[config.mk]
export PLATFORM = asap7
export DESIGN_NAME = ff_pipe_bank
export DESIGN_NICKNAME = d
export VERILOG_FILES = /design/src/rtl/ff_pipe_bank.sv
export SDC_FILE = /design/constraint.sdc
export NUM_CORES = 1
export LEC_CHECK = 0
export ABC_AREA = 1
export CORE_MARGIN = 1
export CORE_UTILIZATION = 39
export CORNER = TC
export DETAILED_ROUTE_END_ITERATION = 7
export DONT_BUFFER_PORTS = 1
export GPL_TIMING_DRIVEN = 0
export PLACE_DENSITY = 0.62
export SETUP_SLACK_MARGIN = 2.0
export SLEW_MARGIN = 20
export SYNTH_ARGS = -nofsm -noshare
export SYNTH_HDL_FRONTEND = slang
export SYNTH_SLANG_ARGS = --single-unit
[constraint.sdc]
# times in ps, capacitances in fF
create_clock -name i_clk -period 418 [get_ports i_clk]
set_input_delay 125.4 -clock i_clk [delete_from_list [all_inputs] [get_ports i_clk]]
set_output_delay 125.4 -clock i_clk [all_outputs]
set_load 1 [all_outputs]
[src/rtl/ff_pipe_bank.sv]
// ff_pipe_bank: NCH independent valid/ready register pipelines of DEPTH stages
// with bubble collapsing, synchronous flush and registered per-channel occupancy.
module ff_pipe_bank #(
    parameter int WIDTH = 8,
    parameter int DEPTH = 3,
    parameter int NCH = 2,
    parameter logic [WIDTH-1:0] RST_VAL = '0,
    localparam int CW = $clog2(DEPTH + 1)
) (
    input  logic                 i_clk,
    input  logic                 i_arst,
    input  logic                 i_srst,
    input  logic [NCH-1:0]       i_valid,
    output logic [NCH-1:0]       o_ready,
    input  logic [NCH*WIDTH-1:0] i_data,
    output logic [NCH-1:0]       o_valid,
    input  logic [NCH-1:0]       i_ready,
    output logic [NCH*WIDTH-1:0] o_data,
    output logic [NCH*CW-1:0]    o_count
);
    for (genvar c = 0; c < NCH; c++) begin : g_ch
        logic [DEPTH-1:0] v;
        logic [WIDTH-1:0] d [DEPTH];
        logic [DEPTH-1:0] ld;
        logic [DEPTH-1:0] up_v;
        logic [WIDTH-1:0] up_d [DEPTH];
        logic [CW-1:0]    cnt;
        logic             acc;
        logic             dep;
        logic             r;
        // a stage loads when it or any stage downstream is empty, or the output drains
        always_comb begin
            r = i_ready[c];
            ld = '0;
            for (int s = DEPTH - 1; s >= 0; s--) begin
                r = ~v[s] | r;
                ld[s] = r;
            end
        end
        always_comb begin
            up_v[0] = acc;
            up_d[0] = i_data[c*WIDTH +: WIDTH];
            for (int s = 1; s < DEPTH; s++) begin
                up_v[s] = v[s-1];
                up_d[s] = d[s-1];
            end
        end
        assign o_ready[c] = ld[0] & ~i_srst & i_arst;
        assign acc = i_valid[c] & o_ready[c];
        assign dep = v[DEPTH-1] & i_ready[c];
        assign o_valid[c] = v[DEPTH-1];
        assign o_data[c*WIDTH +: WIDTH] = d[DEPTH-1];
        assign o_count[c*CW +: CW] = cnt;
        always_ff @(posedge i_clk or negedge i_arst) begin
            if (!i_arst) begin
                v <= '0;
                d <= '{default: RST_VAL};
                cnt <= '0;
            end else if (i_srst) begin
                v <= '0;
                d <= '{default: RST_VAL};
                cnt <= '0;
            end else begin
                for (int s = 0; s < DEPTH; s++) begin
                    if (ld[s]) begin
                        v[s] <= up_v[s];
                        if (up_v[s]) d[s] <= up_d[s];
                    end
                end
                cnt <= cnt + CW'(acc) - CW'(dep);
            end
        end
    end
endmodule

==> results.py, run 1 <==
metrics = {
    "outcome": {
        "status": "completed",
    },
    "sta": {
        "period_needed_ps": 327,
        "setup_tns_ps": 0,
        "finalHoldWorstSlack_ps": 34.5,
        "fin_skew_ps": 5.74,
        "fin_crit_sh": 0.781,
        "worst_slew_pin_slew_ps": 98.4,
        "relSlewSlack": 0.693,
        "max_freq_ghz": 3.06,
        "finalMaxSlewViolations": 0,
        "rsz0062_at_grt": "false",
        "setup_violations": 0,
        "hold_viol": 0,
    },
    "logic_synthesis": {
        "synth_area_um2": 40.0,
        "yosys-top-cells-area": "DFFASRHQNx1, AO22x1, INVx1, NOR2x1, BUFx2",
        "synth-seq-cells": 58,
        "synth_cell_types": 24,
        "ys.flop_type": "DFFASRHQNx1",
        "yosysTopAreaCellShare": 0.550,
        "yosys.area.top_type": "DFFASRHQNx1",
        "async_reset_ff_frac": 1.00,
        "syn_inst": 267,
        "yosys_warnings": 1,
        "avgSynthCellArea_um2": 0.150,
        "synth_seq_area_share": 0.550,
    },
    "cts": {
        "cts_tree": "built",
        "cts_hold_buffers": 0,
        "cts_sinks": 58,
        "postCtsSetupBuffers": 0,
        "clkLatencyLatePin_ps": 62,
        "path_clk_slew_ps": 31,
        "cts_max_path_buffers": 2,
        "htreeDepth": 3,
        "cts_made_buffers": 9,
        "cts_root_buf": "BUFx2",
        "cts_resized": 0,
    },
    "place": {
        "globalplace.congestion": 0.510,
        "port_buffers": 0,
        "dpl-instance-area_um2": 44.7,
        "dp_hpwl_um": 476,
    },
    "setup_path": {
        "crit_required_ps": 293,
        "cpMaxStageDelayCell": "NAND2x2",
        "crit_chain": "NAND2x2 > AOI21x1",
        "max_stage_delay_ps": 28,
        "end_kind": "output port",
        "start_kind": "input pin",
        "r2r_cells": 6,
        "critPathKind": "in2out",
        "reg2reg_to": "g_ch[1].d[14]$_DFFE_PN0P_",
        "crit_arrival_ps": 201,
        "regToRegStartpoint": "g_ch[1].v[2]$_DFFE_PN0P_",
        "crit_family": "simple AND/OR/NAND/NOR gates",
        "path_max_fanout": 60,
        "worst-path-buf-inv": 0,
        "reg2reg_setup_slack_ps": 155,
    },
    "final_layout": {
        "stdcell_area_um2": 46.4,
        "drive_above_1_share": 0.185,
        "final_nets": 358,
        "n_antenna_cell": 0,
        "syn_to_final_growth_pct": 16.1,
    },
    "drt": {
        "drc": 0,
        "ant_nets": 0,
        "avgViaCountPerCell": 5.72,
        "drtIter0Drc": 29,
        "wirelength_um": 632,
        "via_count": 2369,
        "wire_per_inst_um": 1.53,
        "dr.pass1.iters": 3,
    },
    "power": {
        "peakVddDrop_uv": 1900,
        "p_comb_frac": 0.090,
        "power_density_nw_per_um2": 5490,
        "intPower_uw": 176,
        "seq_power_share": 0.401,
        "switching_share": 0.311,
        "power_frac_clock": 0.510,
        "p_switching_uw": 79.2,
        "p_leak_uw": 0.0287,
    },
    "floorplan": {
        "num_rows": 37,
        "die-area_um2": 147,
        "die_h_um": 12.1,
        "ios": 47,
        "start_util": 0.397,
        "fp.dieW_um": 12.1,
        "coreArea_um2": 101,
    },
    "global_routing": {
        "grt_max_degree": 61,
        "grtUsageTotal": 0.0563,
        "grt.overflow.total": 0,
        "grt_pass1_vias": 2224,
        "grt_pass1_wl_um": 1060,
    },
    "flow_run": {
        "drv_cap": 0,
    },
    "worst_hold_path": {
        "holdCritPathClass": "in2async",
    },
}
-- routing by layer --
metal / part of all wire / wire, µm / track usage
M2: 0.41 / 261 / 0.130
M3: 0.45 / 282 / 0.0990
M4: 0.087 / 55 / 0.0274
M5: 0.052 / 33 / 0.0250
M6: 0 / 0 / 0
M7: 0 / 0 / 0
-- area by class of cell --
cell class | instances | area (µm²)
buffer | 25 | 1.84
clock buffer | 14 | 1.62
clock inverter | 2 | 0.160
fill | 553 | 54.4
inverter | 57 | 2.58
multi-input combinational | 126 | 13.6
sequential | 58 | 22.0
tap | 74 | 2.16
tie | 58 | 2.54
-- layout by cell type, fill, tap and decap left out --
cell	instances
INVx4	3
NAND3x1	2
NOR2x1	25
OA21x2	1
NOR3x1	2
AND2x2	5
OAI21x1	3
BUFx2	33
OR3x1	1
OA211x2	2
INVx3	1
OAI22x1	7
AND3x1	12
NAND2x1	5
AO21x1	18
XOR2x2	2
BUFx8	2
BUFx10	3
INVx1	55
AOI21x1	7
AO21x2	8
DFFASRHQNx1	58
AOI211x1	1
TIEHIx1	58
AO22x1	23
NAND2x2	2
BUFx3	1
-- per-stage QoR --
stage,instances,setup slack [ps],util,total power (µW)
after floorplan,324,118,-,126
after global placement,398,111,0.443,128
after detailed placement,398,111,0.443,128
after CTS,414,90.9,0.460,257
after global routing,414,80.4,0.460,265
final,414,91.4,0.460,255
-- cell families after synthesis --
| logic type | Yosys count | synth area share |
|---|---|---|
| other | 1 | 0.00109 |
| and+or+nand+nor | 54 | 0.128 |
| DFF | 58 | 0.550 |
| xor gates and xnor gates | 2 | 0.00802 |
| buffers and inverters | 82 | 0.110 |
| AOI/OAI and AO/OA | 70 | 0.203 |
-- synthesized netlist by cell type (2+ instances only) --
master / n
AOI21x1: 7
OAI22x1: 7
NAND2x1: 5
OAI21x1: 3
XOR2x2: 2
AO21x1: 18
AO21x2: 8
NAND2x2: 2
AND2x2: 5
BUFx2: 24
NOR2x1: 25
NOR3x1: 2
AND3x1: 12
DFFASRHQNx1: 58
INVx4: 2
NAND3x1: 2
OA211x2: 2
INVx1: 55
AO22x1: 23
-- flip-flops by register name (all words and copies together), names as in the netlist --
register / flops
g_ch.d: 32
o_data: 16
g_ch.v: 6
g_ch.cnt: 4
-- power by group through the flow --
stage | combinational [µW] | clock (µW) | sequential, µW
after floorplan | 20.8 | 0 | 105
after global placement | 22.6 | 0 | 105
after detailed placement | 22.8 | 0 | 105
after CTS | 22.9 | 132 | 102
after global routing | 24.6 | 138 | 102
final | 22.9 | 130 | 102
-- how the worst max path moves through the flow --
stage,start,end,slack [ps],depth (start not counted)
finish,i_arst,o_ready[1],91,2
global route,g_ch[1].v[2]$_DFFE_PN0P_,o_ready[1],80,2
CTS,g_ch[1].v[2]$_DFFE_PN0P_,o_ready[1],91,2
detailed placement,i_ready[1],g_ch[1].d[14]$_DFFE_PN0P_,111,6
global placement,i_srst,o_ready[1],111,3
floorplan,i_srst,o_ready[1],118,3
No activity file was read; power rests on OpenSTA's default activity.
==> inputs of run 2 (changes only) <==
ABC_AREA = 0   (was 1)
PLACE_DENSITY = 0.64   (was 0.62)
clock period = 260 ps   (was 418 ps; I/O delays follow)
==> run 2 against run 1 <==
Against the previous run:
- the flow now finishes with violations (setup timing)
- register-to-register slack worse by 150 ps
- count of clock-buffer cells in the layout did not move
- global-route usage increased by 0.48 points
- final area up 2.6%
- first-iteration DRC count increased by 90%
- wire length grew 10%
- via count is 1.6% higher
- cell count fell by 3.1%
- sequential share of layout area fell by 1.2 points
- power increased by 69%
- synthesized cell count decreased by 10%
- critical path type is now reg2out
- critical endpoint is now o_ready[0]
==> results.py, run 2 <==
metrics = {
    "final_layout": {
        "nFillCells": 526,
        "syn_to_final_growth_pct": 21.0,
        "mostFrequentLayoutCells": "DFFASRHQNx1, TIEHIx1, BUFx2",
        "n_antenna_cell": 0,
        "post-route-util": 0.491,
        "regMostFlops": "g_ch.d",
        "largest_reg_flops": 32,
        "final_nets": 347,
        "drive_above_1_share": 0.274,
    },
    "place": {
        "globalplace.congestion": 0.523,
        "dp_hpwl_um": 477,
        "port_buffers": 0,
    },
    "setup_path": {
        "end_kind": "output port",
        "start_kind": "flop",
        "crit_arrival_ps": 203,
        "crit_required_ps": 182,
        "path_max_fanout": 2,
        "critPathKind": "reg2out",
    },
    "floorplan": {
        "num_rows": 36,
        "coreArea_um2": 97.1,
        "die_h_um": 12.0,
        "start_util": 0.405,
        "die-area_um2": 145,
        "ios": 47,
        "fp.dieW_um": 12.0,
    },
    "drt": {
        "dr_wl_m4_um": 73,
        "avgViaCountPerCell": 6.00,
        "wirelength_um": 695,
        "ant_nets": 0,
        "wire_per_inst_um": 1.73,
        "via_count": 2406,
        "dr.pass1.iters": 3,
        "m3WireLength_um": 313,
        "wl_m2_um": 271,
        "drc": 0,
        "drtIter0Drc": 55,
    },
    "cts": {
        "cts_made_buffers": 9,
        "cts_tree": "built",
        "cts_root_buf": "BUFx2",
        "cts_max_path_buffers": 2,
        "cts_sinks": 58,
        "clkLatencyLatePin_ps": 63,
        "htreeDepth": 3,
        "path_clk_slew_ps": 31,
    },
    "logic_synthesis": {
        "yosysTopAreaCellShare": 0.559,
        "yosys.area.top_type": "DFFASRHQNx1",
        "synth_common_cells": "DFFASRHQNx1, INVx1, BUFx2",
        "synth-seq-cells": 58,
        "async_reset_ff_frac": 1.00,
        "synth_cell_types": 24,
        "synth_most_common_cell": "DFFASRHQNx1",
        "synth_area_um2": 39.4,
        "synth_seq_area_share": 0.559,
        "syn_inst": 239,
        "ys.flop_type": "DFFASRHQNx1",
        "avgSynthCellArea_um2": 0.165,
        "yosys-top-cells-area": "DFFASRHQNx1, OAI22x1, OAI21x1, BUFx2, OR3x1",
        "yosys_warnings": 1,
    },
    "global_routing": {
        "grt_pass1_vias": 2260,
        "grtUsageTotal": 0.0611,
        "grt_max_degree": 59,
        "grt_pass1_wl_um": 1140,
        "grt.overflow.total": 0,
    },
    "sta": {
        "relSlewSlack": 0.667,
        "fin_skew_ps": 5.57,
        "hold_viol": 0,
        "layout_setup_ws_ps": -20.8,
        "rsz0062_at_grt": "true",
        "period_needed_ps": 281,
        "fin_crit_sh": 1.08,
        "worst_slew_pin_slew_ps": 107,
        "setup_violations": 2,
        "finalMaxSlewViolations": 0,
        "max_freq_ghz": 3.56,
    },
    "outcome": {
        "violations": "setup timing",
        "status": "complete, but fails checks",
    },
    "power": {
        "power_density_nw_per_um2": 9050,
        "peakVddDrop_uv": 2120,
        "p_leak_uw": 0.0321,
        "power_uw": 431,
    },
    "flow_run": {
        "drv_cap": 0,
    },
    "worst_hold_path": {
        "holdCritPathClass": "in2reg",
    },
}
run 2: logic make-up after synthesis:
family	share of synthesized area
other cells	0.00111
xor+xnor	0.00815
flops	0.559
simple gates	0.116
compound gates	0.225
buf+inv	0.0911
run 2: worst paths after layout:
kind / endpoint / start / slack, ps / cells after the start
max in group asynchronous: o_data[1]$_DFFE_PN0P_ / i_arst / 133 / 3
setup reg to reg: g_ch[0].cnt[1]$_DFF_PN0_ / g_ch[0].v[1]$_DFFE_PN0P_ / 9 / 6
setup / recovery: o_ready[0] / g_ch[0].v[1]$_DFFE_PN0P_ / -21 / 2
hold / removal: g_ch[0].d[23]$_DFFE_PN0P_ / i_data[7] / 13 / 2
min in group asynchronous: g_ch[1].d[20]$_DFFE_PN0P_ / i_arst / 18 / 1
hold reg to reg: g_ch[0].d[14]$_DFFE_PN0P_ / g_ch[0].d[22]$_DFFE_PN0P_ / 55 / 1
run 2: what timing repair did:
action | CTS | global route
resized for setup | 5 | 2
hold buffers | 1 | 0
endpoints found under the hold margin | 58 | 0
setup buffers | 12 | 2
setup endpoints to repair | 12 | 5
cloned | 0 | 0
pin swaps | 2 | 2
run 2: critical path: stages, from the launching register on:
cell         delay, ps
DFFASRHQNx1         68
OR4x1               45
AND3x2              27
run 2: through the flow:
| step | cell area [µm²] | setup WS, ps | hold WS [ps] | instances | setup TNS (ps) |
|---|---|---|---|---|---|
| global route | 47.6 | -30.2 | 9.19 | 401 | -64.8 |
| CTS | 46.9 | -20.4 | 12.9 | 397 | -38.5 |
| finish | 47.6 | -20.8 | 13.1 | 401 | -37.5 |
| floorplan | 41.9 | 6.78 | 55.5 | 296 | 0 |
| global placement | 44.0 | -8.39 | 57.5 | 368 | -8.39 |
| detailed placement | 44.0 | -10.3 | 57.8 | 368 | -10.3 |
run 2: area by class of cell:
class	instances	area, µm²	share of cell area
Tap cell	72	2.10	0.0441
Clock buffer	14	1.52	0.0318
Sequential cell	58	22.0	0.461
Timing Repair Buffer	17	1.85	0.0389
Tie cell	58	2.54	0.0532
Clock inverter	2	0.175	0.00367
Multi-Input combinational cell	122	13.8	0.289
Buffer	30	2.45	0.0514
Inverter	28	1.27	0.0266
run 2: power by group:
group | internal [µW] | total (µW) | leakage (µW) | switching, µW
Sequential | 165 | 173 | 0.00844 | 7.97
Combinational | 21.0 | 55.8 | 0.0216 | 34.7
Clock | 103 | 202 | 0.00205 | 99.9
Total | 289 | 431 | 0.0321 | 143
run 2: per-layer routing:
| layer | vias up | track usage | part of all wire |
|---|---|---|---|
| M3 | 138 | 0.106 | 0.45 |
| M2 | 1323 | 0.138 | 0.39 |
| M7 | - | 0 | 0 |
| M6 | 0 | 0 | 0 |
| M5 | 0 | 0.0328 | 0.053 |
| M4 | 35 | 0.0272 | 0.11 |
| M1 | 910 | - | - |
==> inputs of run 3 (changes only) <==
CELL_PAD_IN_SITES_DETAIL_PLACEMENT = 0   (was not set)
CELL_PAD_IN_SITES_GLOBAL_PLACEMENT = 1   (was not set)
CORE_UTILIZATION = 45   (was 39)
PLACE_DENSITY = 0.81   (was 0.64)
==> run 3 against run 2 <==
Against the previous run:
- the run still ends with setup timing unresolved
- largest cell class unchanged
- flip-flop and latch count unchanged
- count of clock-buffer cells in the layout unchanged
- via count is 2.8% lower
- wire length fell by 6.0%
- critical path depth did not move
==> results.py, run 3 (synthesis gave the netlist of run 2 again) <==
metrics = {
    "final_layout": {
        "final_nets": 347,
        "mostFrequentLayoutCells": "DFFASRHQNx1, TIEHIx1, BUFx2",
        "nFillCells": 459,
        "n_antenna_cell": 0,
        "stdcell_area_um2": 47.4,
        "post-route-util": 0.555,
        "syn_to_final_growth_pct": 20.3,
        "drive_above_1_share": 0.268,
        "regMostFlops": "g_ch.d",
        "largest_reg_flops": 32,
    },
    "floorplan": {
        "start_util": 0.462,
        "fp.dieW_um": 11.4,
        "num_rows": 34,
        "coreArea_um2": 85.3,
        "ios": 47,
        "die_h_um": 11.4,
        "die-area_um2": 129,
    },
    "power": {
        "peakVddDrop_uv": 2340,
        "power_frac_clock": 0.445,
        "switching_share": 0.320,
        "p_leak_uw": 0.0318,
        "p_switching_uw": 132,
        "p_comb_frac": 0.134,
        "intPower_uw": 280,
        "seq_power_share": 0.421,
        "power_uw": 412,
        "power_density_nw_per_um2": 8700,
    },
    "sta": {
        "fin_skew_ps": 4.76,
        "worst_slew_pin_slew_ps": 106,
        "hold_viol": 0,
        "rsz0062_at_grt": "true",
        "period_needed_ps": 280,
        "finalMaxSlewViolations": 0,
        "layout_setup_ws_ps": -19.7,
        "max_freq_ghz": 3.57,
        "setup_violations": 3,
        "relSlewSlack": 0.669,
        "fin_crit_sh": 1.08,
    },
    "drt": {
        "avgViaCountPerCell": 5.90,
        "drtIter0Drc": 36,
        "via_count": 2338,
        "wire_per_inst_um": 1.65,
        "dr.pass1.iters": 3,
        "drc": 0,
        "ant_nets": 0,
        "wirelength_um": 653,
    },
    "worst_hold_path": {
        "holdCritPathClass": "in2reg",
    },
    "global_routing": {
        "grt_pass1_vias": 2274,
        "grtUsageTotal": 0.0673,
        "grt.overflow.total": 0,
        "grt_max_degree": 59,
        "grt_pass1_wl_um": 1070,
    },
    "setup_path": {
        "critPathKind": "reg2out",
        "end_kind": "output port",
        "crit_required_ps": 182,
        "reg2reg_setup_slack_ps": -0.5,
        "path_max_fanout": 2,
        "start_kind": "flop",
        "crit_arrival_ps": 202,
    },
    "cts": {
        "cts_made_buffers": 9,
        "path_clk_slew_ps": 28,
        "cts_tree": "built",
        "clkLatencyLatePin_ps": 60,
        "cts_sinks": 58,
        "cts_max_path_buffers": 2,
        "htreeDepth": 3,
        "cts_root_buf": "BUFx2",
    },
    "outcome": {
        "status": "complete, but fails checks",
        "violations": "setup timing",
    },
    "place": {
        "globalplace.congestion": 0.517,
        "port_buffers": 0,
        "dpl-instance-area_um2": 43.8,
        "dp_hpwl_um": 478,
    },
    "flow_run": {
        "drv_cap": 0,
    },
}
==> run 3: cell count changes in the layout (fill, tap and decap cells not counted), sizes merged <==
cell | previous run | this run
INV | 30 | 29
==> run 3: worst paths after layout <==
kind                                     startpoint                        end  depth (start not counted)
hold reg to reg            g_ch[0].d[8]$_DFFE_PN0P_      o_data[0]$_DFFE_PN0P_                          1
setup / recovery           g_ch[0].v[2]$_DFFE_PN0P_                 o_ready[0]                          2
min in group asynchronous                    i_arst  g_ch[1].d[10]$_DFFE_PN0P_                          1
hold / removal                            i_data[7]  g_ch[0].d[23]$_DFFE_PN0P_                          2
setup reg to reg           g_ch[0].v[1]$_DFFE_PN0P_   g_ch[0].cnt[1]$_DFF_PN0_                          6
max in group asynchronous                    i_arst  g_ch[0].d[13]$_DFFE_PN0P_                          2
==> run 3: timing repair <==
| item | in CTS | in global routing |
|---|---|---|
| hold buffers | 1 | 0 |
| resized for setup | 4 | 2 |
| cloned | 0 | 0 |
| setup buffers | 11 | 3 |
| endpoints found under the setup margin | 10 | 4 |
| endpoints found under the hold margin | 58 | 0 |
| pin swaps | 1 | 2 |
==> run 3: metal layers <==
layer	global-route usage	vias up	wire, µm
M1	-	909	-
M2	0.156	1300	266
M3	0.112	98	277
M4	0.0364	31	70
M5	0.0344	0	39
M6	0	0	0
M7	0	-	0
==> run 3: power by group through the flow <==
| stage | clock, µW | sequential (µW) | combinational, µW |
|---|---|---|---|
| 5_1_grt | 194 | 174 | 58.9 |
| 4_1_cts | 185 | 174 | 52.4 |
| 3_5_place_dp | 0 | 180 | 44.4 |
| 6_report | 183 | 173 | 55.4 |
| 2_1_floorplan | 0 | 178 | 41.1 |
| 3_3_place_gp | 0 | 179 | 44.0 |
==> run 3: area by class of cell <==
| type | instances | area [µm²] | share of cell area |
|---|---|---|---|
| clock buffer | 14 | 1.46 | 0.0308 |
| tie | 58 | 2.54 | 0.0536 |
| multi-input combinational | 122 | 13.7 | 0.290 |
| clock inverter | 1 | 0.0729 | 0.00154 |
| timing repair buffer | 17 | 1.85 | 0.0391 |
| buffer | 30 | 2.45 | 0.0517 |
| tap | 68 | 1.98 | 0.0419 |
| sequential | 58 | 22.0 | 0.464 |
| inverter | 28 | 1.27 | 0.0268 |
==> run 3: through the flow <==
step | setup TNS, ps | hold slack [ps] | worst slack, ps | cells
5_1_grt | -64.2 | 10.0 | -27.7 | 396
3_5_place_dp | -10.8 | 57.6 | -10.8 | 364
3_3_place_gp | -7.12 | 57.4 | -7.12 | 364
4_1_cts | -43.2 | 12.8 | -26.9 | 391
2_1_floorplan | 0 | 55.5 | 6.78 | 296
6_report | -33.8 | 14.4 | -19.7 | 396
==> run 3: critical path, cell delays in order (launching register included) <==
cell	delay [ps]
DFFASRHQNx1	68
OR4x1	46
AND3x2	27
